$ cat src/rtl/tt_eval_pkg.sv
// Shared widths and defaults for the truth-table evaluator.
package tt_eval_pkg;
  localparam int N_IN_DEF  = 3;
  localparam int N_OUT_DEF = 3;
  localparam int TT_ROWS   = 1 << N_IN_DEF;

  typedef logic [N_OUT_DEF-1:0] tt_row_t;

  function automatic int tt_idx_w(input int n_in);
    return n_in;
  endfunction

  function automatic int tt_row_w(input int n_out);
    return n_out;
  endfunction

  function automatic int tt_rows(input int n_in);
    return 1 << n_in;
  endfunction
endpackage

$ cat src/rtl/tt_eval_table.sv
// 2^N_IN x N_OUT truth-table storage: one write port, one combinational read port.
module tt_eval_table
  import tt_eval_pkg::*;
#(
  parameter int N_IN  = N_IN_DEF,
  parameter int N_OUT = N_OUT_DEF
) (
  input  logic                          clk,
  input  logic                          rst,
  input  logic                          cfg_we,
  input  logic [tt_idx_w(N_IN)-1:0]     cfg_addr,
  input  logic [tt_row_w(N_OUT)-1:0]    cfg_data,
  input  logic [tt_idx_w(N_IN)-1:0]     rd_addr,
  output logic [tt_row_w(N_OUT)-1:0]    rd_data
);
  localparam int ROWS = tt_rows(N_IN);

  logic [ROWS-1:0][N_OUT-1:0] mem;

  always_ff @(posedge clk or posedge rst) begin
    if (rst)         mem           <= '0;
    else if (cfg_we) mem[cfg_addr] <= cfg_data;
  end

  // Read is taken before the edge, so a same-cycle write is seen only by later lookups.
  assign rd_data = mem[rd_addr];
endmodule

$ cat src/rtl/tt_eval_pipe.sv
// Two-stage programmable truth-table evaluator with valid/ready flow control.
// Optional completed-evaluation counter: define TT_EVAL_CNT_EN.
module tt_eval_pipe
  import tt_eval_pkg::*;
#(
  parameter int N_IN  = N_IN_DEF,
  parameter int N_OUT = N_OUT_DEF
`ifdef TT_EVAL_CNT_EN
  , parameter int CNT_W = 16
`endif
) (
  input  logic             clk,
  input  logic             rst,
  input  logic             cfg_we,
  input  logic [N_IN-1:0]  cfg_addr,
  input  logic [N_OUT-1:0] cfg_data,
  input  logic             in_valid,
  output logic             in_ready,
  input  logic [N_IN-1:0]  x,
  output logic             out_valid,
  input  logic             out_ready,
  output logic [N_OUT-1:0] f
`ifdef TT_EVAL_CNT_EN
  , output logic [CNT_W-1:0] eval_cnt
`endif
);
  // vld_pipe[1] = S1 occupied, vld_pipe[2] = S2 (output) occupied
  logic [2:1]      vld_pipe;
  logic [N_IN-1:0] s1_x;
  logic [N_OUT-1:0] rd_data;
  logic            s1_valid, s2_adv;

  assign s1_valid  = vld_pipe[1];
  assign out_valid = vld_pipe[2];
  assign s2_adv    = !out_valid || out_ready;
  assign in_ready  = !s1_valid || s2_adv;

  tt_eval_table #(.N_IN(N_IN), .N_OUT(N_OUT)) u_table (
    .clk      (clk),
    .rst      (rst),
    .cfg_we   (cfg_we),
    .cfg_addr (cfg_addr),
    .cfg_data (cfg_data),
    .rd_addr  (s1_x),
    .rd_data  (rd_data)
  );

  always_ff @(posedge clk or posedge rst) begin
    if (rst) begin
      vld_pipe <= '0;
      s1_x     <= '0;
      f        <= '0;
    end else begin
      // in_ready with S1 full implies S1 drains this cycle, so S1 simply reloads.
      if (in_ready) begin
        vld_pipe[1] <= in_valid;
        if (in_valid) s1_x <= x;
      end
      if (s2_adv) begin
        vld_pipe[2] <= s1_valid;
        if (s1_valid) f <= rd_data;
      end
    end
  end

`ifdef TT_EVAL_CNT_EN
  always_ff @(posedge clk or posedge rst) begin
    if (rst)                         eval_cnt <= '0;
    else if (out_valid && out_ready) eval_cnt <= eval_cnt + CNT_W'(1);
  end
`endif
endmodule
$ cat config.mk
export PLATFORM = asap7
export DESIGN_NAME = tt_eval_pipe
export DESIGN_NICKNAME = d
export VERILOG_FILES = /design/src/rtl/tt_eval_pkg.sv /design/src/rtl/tt_eval_table.sv /design/src/rtl/tt_eval_pipe.sv
export SDC_FILE = /design/constraint.sdc
export NUM_CORES = 1
export LEC_CHECK = 0
export BUFFER_PORTS_ARGS = -buffer_cell BUFx2_ASAP7_75t_R
export CAP_MARGIN = 20
export CORE_ASPECT_RATIO = 1.5
export CORE_MARGIN = 1.5
export CORE_UTILIZATION = 25
export CORNER = TC
export CTS_BUF_LIST = BUFx16f_ASAP7_75t_R
export DETAILED_ROUTE_END_ITERATION = 16
export GPL_TIMING_DRIVEN = 1
export SLEW_MARGIN = 20
export SYNTH_ARGS = -nofsm -noshare
export SYNTH_HDL_FRONTEND = slang
export SYNTH_SLANG_ARGS = --single-unit
export TNS_END_PERCENT = 30
$ cat constraint.sdc
# times in ps, capacitances in fF
create_clock -name clk -period 235 [get_ports clk]
set_input_delay 35.25 -clock clk [delete_from_list [all_inputs] [get_ports clk]]
set_output_delay 35.25 -clock clk [all_outputs]
set_load 1 [all_outputs]
==> impl_metrics.json, run 1 <==
{
  "design.die.area_um2": 166,
  "globalRouteOverflowTotal": 0,
  "power.static_leakage_nw": 19.2,
  "detail_route.vias_per_cell": 5.15,
  "drt-initial-drc-count": 30,
  "syn_area_um2": 24.2,
  "place.detailed.hpwl_um": 370,
  "critPathMaxStageDelay_ps": 69,
  "flow.area_growth_from_synthesis_pct": 26.7,
  "finish.cell_count_without_fillers": 300,
  "worst_ep_required_time_ps": 200,
  "crit_path_top_delay_cell": "DFFASRHQNx1_ASAP7_75t_R",
  "design.final.nets": 226,
  "dr_drc_count": 0,
  "outcome": "finished, final reports clean",
  "pre_cts_slack_ps": 27.8,
  "yosysWarnings": 1,
  "design.portCount": 19,
  "critical_path_cell_by_cell": "OR3x1 > BUFx2",
  "htreeDepth": 2,
  "clock-skew-final_ps": 2.10,
  "m3_wirelength_um": 253,
  "holdBufCountCts": 0,
  "setup_repair_after_global_routing_missed_its_margin": "false",
  "crit_path_arrival_time_ps": 187,
  "drt_first_pass_iters": 3,
  "fin_tns_setup_ps": 0,
  "wl_m2_um": 177,
  "placeableCoreArea_um2": 94.9,
  "drt-wirelength-per-cell_um": 1.57,
  "routed_wl_um": 472,
  "grt_max_degree": 33,
  "worst_pin_slew_ps": 109,
  "crit_path_category": "flop to output pin",
  "yosys.area.top_type_share_pct": 50.2,
  "critPathCaptureType": "output pin",
  "proportion_of_layout_cells_with_a_drive_suffix_above_1_pct": 32.5,
  "max-vdd-ir-drop_mv": 5.19,
  "number_of_unique_standard_cell_types_used_by_synthesis": 20,
  "gpl.final_weighted_congestion": 0.514,
  "tritoncts.num_buffers": 5,
  "synth_sequential_area_ratio_pct": 50.2,
  "max_freq_mhz": 4510,
  "top_signal_layer_used": "M5",
  "finalHoldViolCount": 0,
  "number_of_buffers_inserted_by_port_buffering": 18,
  "die_width_um": 11.0,
  "num_rows": 44,
  "worst-path-buf-inv": 1,
  "final_critical_path_setup_slack_ps": 13.2,
  "first_pass_grt_wire_length_um": 752,
  "grt_pass1_vias": 1449,
  "cts_sinks": 32,
  "post-cts-setup-buffers": 0,
  "cts_root_buffer": "BUFx16f_ASAP7_75t_R",
  "m4_length_um": 21,
  "hold_path_class": "input port to flop",
  "clk_latency_ps": 39,
  "finalSetupViolCount": 0,
  "synth.largest_area_cell": "DFFASRHQNx1_ASAP7_75t_R",
  "placed_instance_count": 293,
  "antenna_cells": 0,
  "timing.final.crit_share_pct": 94.4,
  "grt.total_usage_pct": 3.64,
  "detailroute.via_count": 1545,
  "worst_slew_margin_rel_pct": 66.0,
  "final-max-slew-violation-count": 0,
  "post_route_ant_nets": 0,
  "syn-instance-count": 159,
  "crit_family": "flip-flops",
  "drv.max_cap_violation_count": 0,
  "path_max_fanout": 5,
  "post_cts.resized_instances": 0,
  "worst_setup_hold_path_clk_slew_ps": 9,
  "syn_avg_cell_area_um2": 0.152,
  "maximum_root_to_sink_buffer_count": 2,
  "power.density_cell_area_nw_per_um2": 18300,
  "synth_area_leaders": "DFFASRHQNx1_ASAP7_75t_R 50%, NAND2x1_ASAP7_75t_R 20%, OA21x2_ASAP7_75t_R 11%",
  "tritoncts": "built",
  "fp.dieH_um": 15.0,
  "synth.ff_latch_count": 32,
  "worstSetupStartpointType": "flop",
  "timing.final.crit_period_ps": 222,
  "initial_core_util_pct": 25.5
}
power by group:
| part | switching (mW) | internal (mW) | leakage, nW |
|---|---|---|---|
| registers | 0.0287 | 0.190 | 6.13 |
| clock network | 0.0678 | 0.149 | 2.66 |
| logic | 0.0563 | 0.0685 | 10.4 |
worst paths after layout:
kind	endpoint	depth (start not counted)	slack [ps]	start
hold reg to reg	vld_pipe[2]	1	59	vld_pipe[1]
hold / removal	vld_pipe[2]	2	11	out_ready
setup / recovery	in_ready	2	13	vld_pipe[2]
max in group asynchronous	vld_pipe[2]	3	173	rst
setup reg to reg	f[0]	4	26	s1_x[0]
min in group asynchronous	u_table.mem[4]	3	27	rst
placed cells by master (no fill, tap or decap), drive strengths merged:
cell type / synthesis / final
AND2: 2 / 2
AO21: 3 / 3
AO33: 6 / 6
BUF: 5 / 25
DFFASRHQN: 32 / 32
INV: 12 / 14
NAND2: 56 / 56
NOR2: 2 / 2
OA21: 27 / 27
OA31: 3 / 3
OAI21: 1 / 1
OR2: 1 / 1
OR3: 5 / 5
OR4: 3 / 3
TIEHI: 1 / 32
synth_stat cells:
cell and number:
TIEHIx1_ASAP7_75t_R 1, NOR2x1_ASAP7_75t_R 2, OR3x1_ASAP7_75t_R 5, BUFx8_ASAP7_75t_R 1, DFFASRHQNx1_ASAP7_75t_R 32, OA21x2_ASAP7_75t_R 27
BUFx12f_ASAP7_75t_R 1, AO33x2_ASAP7_75t_R 6, INVx2_ASAP7_75t_R 2, NAND2x1_ASAP7_75t_R 56, OAI21x1_ASAP7_75t_R 1, AND2x2_ASAP7_75t_R 2
OR2x2_ASAP7_75t_R 1, BUFx2_ASAP7_75t_R 2, OA31x2_ASAP7_75t_R 3, INVx4_ASAP7_75t_R 1, INVx1_ASAP7_75t_R 9, AO21x1_ASAP7_75t_R 3
BUFx3_ASAP7_75t_R 1, OR4x1_ASAP7_75t_R 3
cells by family after synthesis:
kind of cell,Yosys count,share of synthesized area [%]
AND/OR/NAND/NOR,69,25.1
flip-flops,32,50.2
other,1,0.181
buffers and inverters,17,5.24
AO/OA/AOI/OAI,40,19.3
stage by stage:
step           area [um2]  total power, mW  util (%)  hold slack [ps]
6_report             30.6            0.560      32.3             11.1
5_1_grt              30.6            0.578      32.3             12.3
4_1_cts              30.6            0.564      32.3             10.5
3_5_place_dp         28.9            0.347      30.5             52.8
3_3_place_gp         28.9            0.346      30.5             52.1
2_1_floorplan        25.5            0.326         -             32.0
final cells by class:
cell class,count,area [um2]
timing repair buffer,20,1.49
tie,32,1.40
fill,476,64.3
tap,88,2.57
clock inverter,2,0.117
multi-input combinational,109,10.7
clock buffer,5,1.60
inverter,12,0.598
sequential,32,12.1
registers in the layout, indices dropped and copies added, names as in the netlist:
name / cells
u_table.mem: 24
f: 3
s1_x: 3
vld_pipe: 2
layer usage:
metal | GRT usage (%) | up-vias
M1 | - | 603
M2 | 7.39 | 883
M3 | 7.68 | 48
M4 | 0.817 | 11
M5 | 1.73 | 0
M6 | 0 | 0
M7 | 0 | -
No activity file was read; power rests on OpenSTA's default activity.
==> inputs of run 2 (changes only) <==
clock period = 180 ps   (was 235 ps; I/O delays follow)
==> run 2 against run 1 <==
  * The flow now finishes with violations (setup timing)
  * Total power grew 32%
  * Clock skew grew 0.11 ps
  * Global-route usage hardly changed
  * Combinational power increased by 38%
  * Cell count up 2.7%
  * Non-clock buffer count grew 8
  * Worst setup slack worse by 34 ps
  * Sequential power is 31% higher
  * Die area unchanged
  * Flip-flop and latch count did not move
  * Hold slack worse by 9.1 ps
  * Highest routed layer unchanged
  * Routed wire length rose by 0.64%
==> impl_metrics.json, run 2 (synthesis results as in run 1) <==
{
  "tritoncts.num_buffers": 5,
  "worstSetupStartpointType": "flop",
  "post_route_ant_nets": 0,
  "clk_latency_ps": 40,
  "p_seq_share_pct": 38.5,
  "worst_setup_hold_path_clk_slew_ps": 10,
  "power.density_cell_area_nw_per_um2": 23500,
  "detailroute.via_count": 1607,
  "power.static_leakage_nw": 20.5,
  "grt.total_usage_pct": 3.65,
  "place.detailed.hpwl_um": 363,
  "grt_pass1_vias": 1531,
  "design.final.nets": 234,
  "first_pass_grt_wire_length_um": 764,
  "top_library_cells_by_usage_in_the_layout_fill_and_taps_aside": "55 x NAND2x1_ASAP7_75t_R, 32 x DFFASRHQNx1_ASAP7_75t_R, 32 x TIEHIx1_ASAP7_75t_R",
  "timing.final.crit_share_pct": 112,
  "outcome": "finished with violations",
  "max_freq_mhz": 4970,
  "num_rows": 44,
  "finalSetupViolCount": 6,
  "hold_path_class": "input port to flop",
  "dr_drc_count": 0,
  "proportion_of_layout_cells_with_a_drive_suffix_above_1_pct": 35.5,
  "flow.area_growth_from_synthesis_pct": 30.4,
  "drv.max_cap_violation_count": 0,
  "crit_path_category": "flop to flop",
  "worst_pin_slew_ps": 104,
  "regMostFlops": "u_table.mem",
  "largest_register_ff_count": 24,
  "initial_core_util_pct": 25.5,
  "drt-wirelength-per-cell_um": 1.54,
  "routed_wl_um": 475,
  "switchingPower_mw": 0.203,
  "timing.final.crit_period_ps": 201,
  "grt_max_degree": 33,
  "setup_repair_after_global_routing_missed_its_margin": "true",
  "layout.filler_cells": 470,
  "max-vdd-ir-drop_mv": 6.81,
  "final-max-slew-violation-count": 0,
  "worst_ep_required_time_ps": 201,
  "cts_sinks": 32,
  "placement.cell_area_um2": 29.3,
  "globalRouteOverflowTotal": 0,
  "drt_first_pass_iters": 2,
  "failed_checks": "setup timing",
  "htreeDepth": 2,
  "post-route-cell-area_um2": 31.6,
  "layout_top_registers": "u_table.mem x24, f x3, s1_x x3",
  "finalHoldViolCount": 0,
  "p_sw_share_pct": 27.4,
  "layout.cells.most_common": "NAND2x1_ASAP7_75t_R",
  "detail_route.vias_per_cell": 5.22,
  "design.die.area_um2": 166,
  "placeableCoreArea_um2": 94.9,
  "fp.dieH_um": 15.0,
  "final_critical_path_setup_slack_ps": -21.1,
  "number_of_buffers_inserted_by_port_buffering": 18,
  "cts_root_buffer": "BUFx16f_ASAP7_75t_R",
  "design.portCount": 19,
  "fin_tns_setup_ps": -83.3,
  "drt-initial-drc-count": 91,
  "clock-skew-final_ps": 2.21,
  "tritoncts": "built",
  "crit_path_arrival_time_ps": 222,
  "antenna_cells": 0,
  "die_width_um": 11.0,
  "maximum_root_to_sink_buffer_count": 2,
  "critPathCaptureType": "flop",
  "share_clk_of_total_power_pct": 38.2,
  "power.combinational.fraction_pct": 23.2,
  "worst_slew_margin_rel_pct": 67.6,
  "gpl.final_weighted_congestion": 0.495,
  "hold_slack_ps": 1.94,
  "path_max_fanout": 12,
  "cellInternalPower_mw": 0.539
}
-- run 2: cell count changes in the layout (fill, tap and decap cells not counted) --
cell | before | now
BUFx3_ASAP7_75t_R | 2 | 10
NAND2x2_ASAP7_75t_R | 0 | 1
BUFx2_ASAP7_75t_R | 18 | 16
BUFx6f_ASAP7_75t_R | 0 | 2
NAND2x1_ASAP7_75t_R | 56 | 55
-- run 2: worst paths after layout --
kind | startpoint | endpoint | slack [ps] | cells past startpoint
max | s1_x[0] | f[0] | -21 | 4
min | out_ready | vld_pipe[2] | 2 | 2
max reg2reg | s1_x[0] | f[0] | -21 | 4
min reg2reg | vld_pipe[2] | vld_pipe[2] | 72 | 2
max in group asynchronous | rst | u_table.mem[5] | 128 | 3
min in group asynchronous | rst | s1_x[1] | 20 | 3
-- run 2: critical path, stage by stage (launching register included) --
cell	delay (ps)
DFFASRHQNx1_ASAP7_75t_R	72
BUFx6f_ASAP7_75t_R	34
NAND2x1_ASAP7_75t_R	16
AO33x2_ASAP7_75t_R	31
OA31x2_ASAP7_75t_R	26
-- run 2: final cells by class --
| class | instances | area (um2) | area share [%] |
|---|---|---|---|
| inverters | 12 | 0.598 | 1.89 |
| clock inverters | 2 | 0.117 | 0.370 |
| multi-input cells | 109 | 10.8 | 34.2 |
| flip-flops and latches | 32 | 12.1 | 38.4 |
| clock buffers | 5 | 1.60 | 5.08 |
| tie cells | 32 | 1.40 | 4.44 |
| repair buffers | 28 | 2.33 | 7.39 |
| well taps | 88 | 2.57 | 8.13 |
-- run 2: repair_timing --
item,in CTS,in global routing
gates resized for setup,3,1
pin swaps,2,0
setup endpoints to repair,7,7
setup buffers,4,0
hold buffers,0,0
-- run 2: per-layer routing --
metal	routed length (um)	vias up	part of all wire [%]	global-route usage, %
M4	20	11	4.2	0.865
M1	-	619	-	-
M2	185	923	39	7.22
M5	18	0	3.8	1.73
M6	0	0	0	0
M3	250	54	53	7.85
M7	0	-	0	0
-- run 2: power groups by stage --
| stage | Clock, mW | Combinational (mW) | Sequential (mW) |
|---|---|---|---|
| after floorplan | 0 | 0.142 | 0.285 |
| after global placement | 0 | 0.167 | 0.290 |
| after detailed placement | 0 | 0.168 | 0.290 |
| after CTS | 0.285 | 0.174 | 0.287 |
| after global routing | 0.292 | 0.182 | 0.289 |
| final | 0.284 | 0.172 | 0.286 |
-- run 2: per-stage QoR --
step	power, mW	setup WS, ps	utilization, %	instances
floorplan	0.427	-26.0	-	190
global placement	0.456	-16.6	30.9	297
detailed placement	0.458	-18.0	30.9	297
CTS	0.745	-19.5	33.2	308
global route	0.763	-26.4	33.2	308
finish	0.742	-21.1	33.2	308
==> inputs of run 3 (changes only) <==
CORE_UTILIZATION = 40   (was 25)
==> run 3 against run 2 <==
  * Fmax is 1.1% lower
  * Highest routed layer unchanged
  * Routed wire length is 0.84% higher
  * Flip-flop and latch count stayed put
  * Via count is 0.37% higher
  * Worst setup slack worse by 2.2 ps
  * Clock-buffer cell count stayed put
  * The flow still finishes with violations (setup timing)
==> impl_metrics.json, run 3 (synthesis results as in run 1) <==
{
  "post_route_ant_nets": 0,
  "fp.dieH_um": 12.5,
  "regToRegEndpoint": "f[1]",
  "design.die.area_um2": 117,
  "path_max_fanout": 12,
  "timing.final.crit_share_pct": 113,
  "worst_pin_slew_ps": 96.4,
  "grt_pass1_vias": 1528,
  "largest_register_ff_count": 24,
  "grt.total_usage_pct": 5.15,
  "p_seq_share_pct": 38.5,
  "min_delay_path_depth": 2,
  "design.portCount": 19,
  "final-max-slew-violation-count": 0,
  "multi_input_comb_area_um2": 10.8,
  "detailroute.via_count": 1613,
  "cts_sinks": 32,
  "maximum_root_to_sink_buffer_count": 2,
  "die_width_um": 9.35,
  "ff2ff_setup_slack_ps": -23,
  "layout.filler_cells": 311,
  "crit_path_arrival_time_ps": 224,
  "layout_top_registers": "u_table.mem x24, f x3, s1_x x3",
  "critical_path_cell_by_cell": "BUFx6f > NAND2x1 > AO33x2 > OA31x2",
  "fin_total_pwr_mw": 0.745,
  "drt_first_pass_iters": 2,
  "critPathCaptureType": "flop",
  "drt-initial-drc-count": 16,
  "finish.cell_count_without_fillers": 286,
  "clk_latency_ps": 40,
  "finalHoldViolCount": 0,
  "p_sw_share_pct": 27.6,
  "initial_core_util_pct": 41.7,
  "worstHoldEndpoint": "vld_pipe[2]",
  "power.static_leakage_nw": 20.2,
  "number_of_buffers_inserted_by_port_buffering": 18,
  "proportion_of_layout_cells_with_a_drive_suffix_above_1_pct": 34.4,
  "power.combinational.fraction_pct": 22.9,
  "holdBufCountCts": 0,
  "num_rows": 34,
  "crit_path_top_delay_cell": "DFFASRHQNx1_ASAP7_75t_R",
  "timing.final.crit_period_ps": 203,
  "drv.max_cap_violation_count": 0,
  "worst_slew_margin_rel_pct": 69.9,
  "dr_drc_count": 0,
  "crit_path_category": "flop to flop",
  "placed_instance_count": 277,
  "layout.cells.most_common": "NAND2x1_ASAP7_75t_R",
  "top_library_cells_by_usage_in_the_layout_fill_and_taps_aside": "55 x NAND2x1_ASAP7_75t_R, 32 x DFFASRHQNx1_ASAP7_75t_R, 32 x TIEHIx1_ASAP7_75t_R",
  "gpl.final_weighted_congestion": 0.537,
  "max-vdd-ir-drop_mv": 6.05,
  "critical_path.reg2reg.startpoint": "s1_x[0]",
  "flow.area_growth_from_synthesis_pct": 27.1,
  "tritoncts.num_buffers": 5,
  "tritoncts": "built",
  "cts_root_buffer": "BUFx16f_ASAP7_75t_R",
  "cellInternalPower_mw": 0.539,
  "hold_slack_ps": 3.24,
  "final_critical_path_setup_slack_ps": -23.3,
  "design.final.nets": 231,
  "finalSetupViolCount": 7,
  "htreeDepth": 2,
  "critPathMaxStageDelay_ps": 73,
  "clock-skew-final_ps": 2.79,
  "worst_setup_hold_path_clk_slew_ps": 10,
  "fin_tns_setup_ps": -119,
  "max_freq_mhz": 4920,
  "antenna_cells": 0,
  "seq_area_um2": 12.1,
  "regMostFlops": "u_table.mem",
  "setup_repair_after_global_routing_missed_its_margin": "true",
  "finish.utilization_pct": 53.0,
  "reg2regPathDepth": 4,
  "drt-wirelength-per-cell_um": 1.67,
  "first_pass_grt_wire_length_um": 756,
  "worstSetupStartpointType": "flop",
  "placeableCoreArea_um2": 58.0,
  "power.density_cell_area_nw_per_um2": 24200,
  "min-delay-start": "out_ready",
  "routed_wl_um": 479,
  "hold_path_class": "input port to flop",
  "detail_route.vias_per_cell": 5.64,
  "switchingPower_mw": 0.206,
  "worst_ep_required_time_ps": 200,
  "outcome": "finished with violations",
  "failed_checks": "setup timing",
  "share_clk_of_total_power_pct": 38.5,
  "globalRouteOverflowTotal": 0,
  "grt_max_degree": 33,
  "place.detailed.hpwl_um": 360
}
run 3: cell count changes in the layout (fill, tap and decap cells not counted):
cell,before,now
INVx2_ASAP7_75t_R,4,3
BUFx3_ASAP7_75t_R,10,6
BUFx2_ASAP7_75t_R,16,17
INVx1_ASAP7_75t_R,9,10
INVx3_ASAP7_75t_R,0,1
run 3: stage by stage:
step / worst slack, ps / instance area, um2
3_3_place_gp: -16.8 / 28.8
5_1_grt: -28.1 / 30.7
4_1_cts: -23.6 / 30.7
3_5_place_dp: -21.2 / 28.8
6_report: -23.3 / 30.7
2_1_floorplan: -26.0 / 25.6
run 3: worst max-delay path: cells and delay by family (launching register included):
family	cells	cell delay [ps]
compound gates	2	59
buf+inv	1	35
flops	1	73
simple gates	1	16
run 3: power by group through the flow:
stage / combinational, mW / clock (mW) / sequential, mW
5_1_grt: 0.179 / 0.298 / 0.290
2_1_floorplan: 0.142 / 0 / 0.285
6_report: 0.171 / 0.287 / 0.287
3_5_place_dp: 0.169 / 0 / 0.290
4_1_cts: 0.172 / 0.290 / 0.288
3_3_place_gp: 0.166 / 0 / 0.290
run 3: how the worst max path moves through the flow:
| stage | slack (ps) | from | to |
|---|---|---|---|
| after floorplan | -26 | s1_x[0] | f[2] |
| after global placement | -17 | s1_x[0] | f[0] |
| after detailed placement | -21 | s1_x[0] | f[1] |
| after CTS | -24 | s1_x[0] | f[1] |
| after global routing | -28 | s1_x[0] | f[1] |
| final | -23 | s1_x[0] | f[1] |
run 3: area by class of cell:
type	instances	share of cell area [%]
clock inverter	3	0.569
multi-input combinational	109	35.1
tie	32	4.55
inverter	12	1.94
sequential	32	39.5
tap	68	6.45
clock buffer	5	5.22
timing repair buffer	25	6.69
run 3: timing repair:
action | CTS | global route
endpoints found under the setup margin | 7 | 7
pin swaps | 1 | 1
resized for setup | 3 | 0
setup buffers | 1 | 0
run 3: layer usage:
metal,global-route usage [%],routed length (um)
M2,10.2,185
M5,1.71,9
M7,0,0
M6,0,0
M3,11.4,257
M4,1.60,27
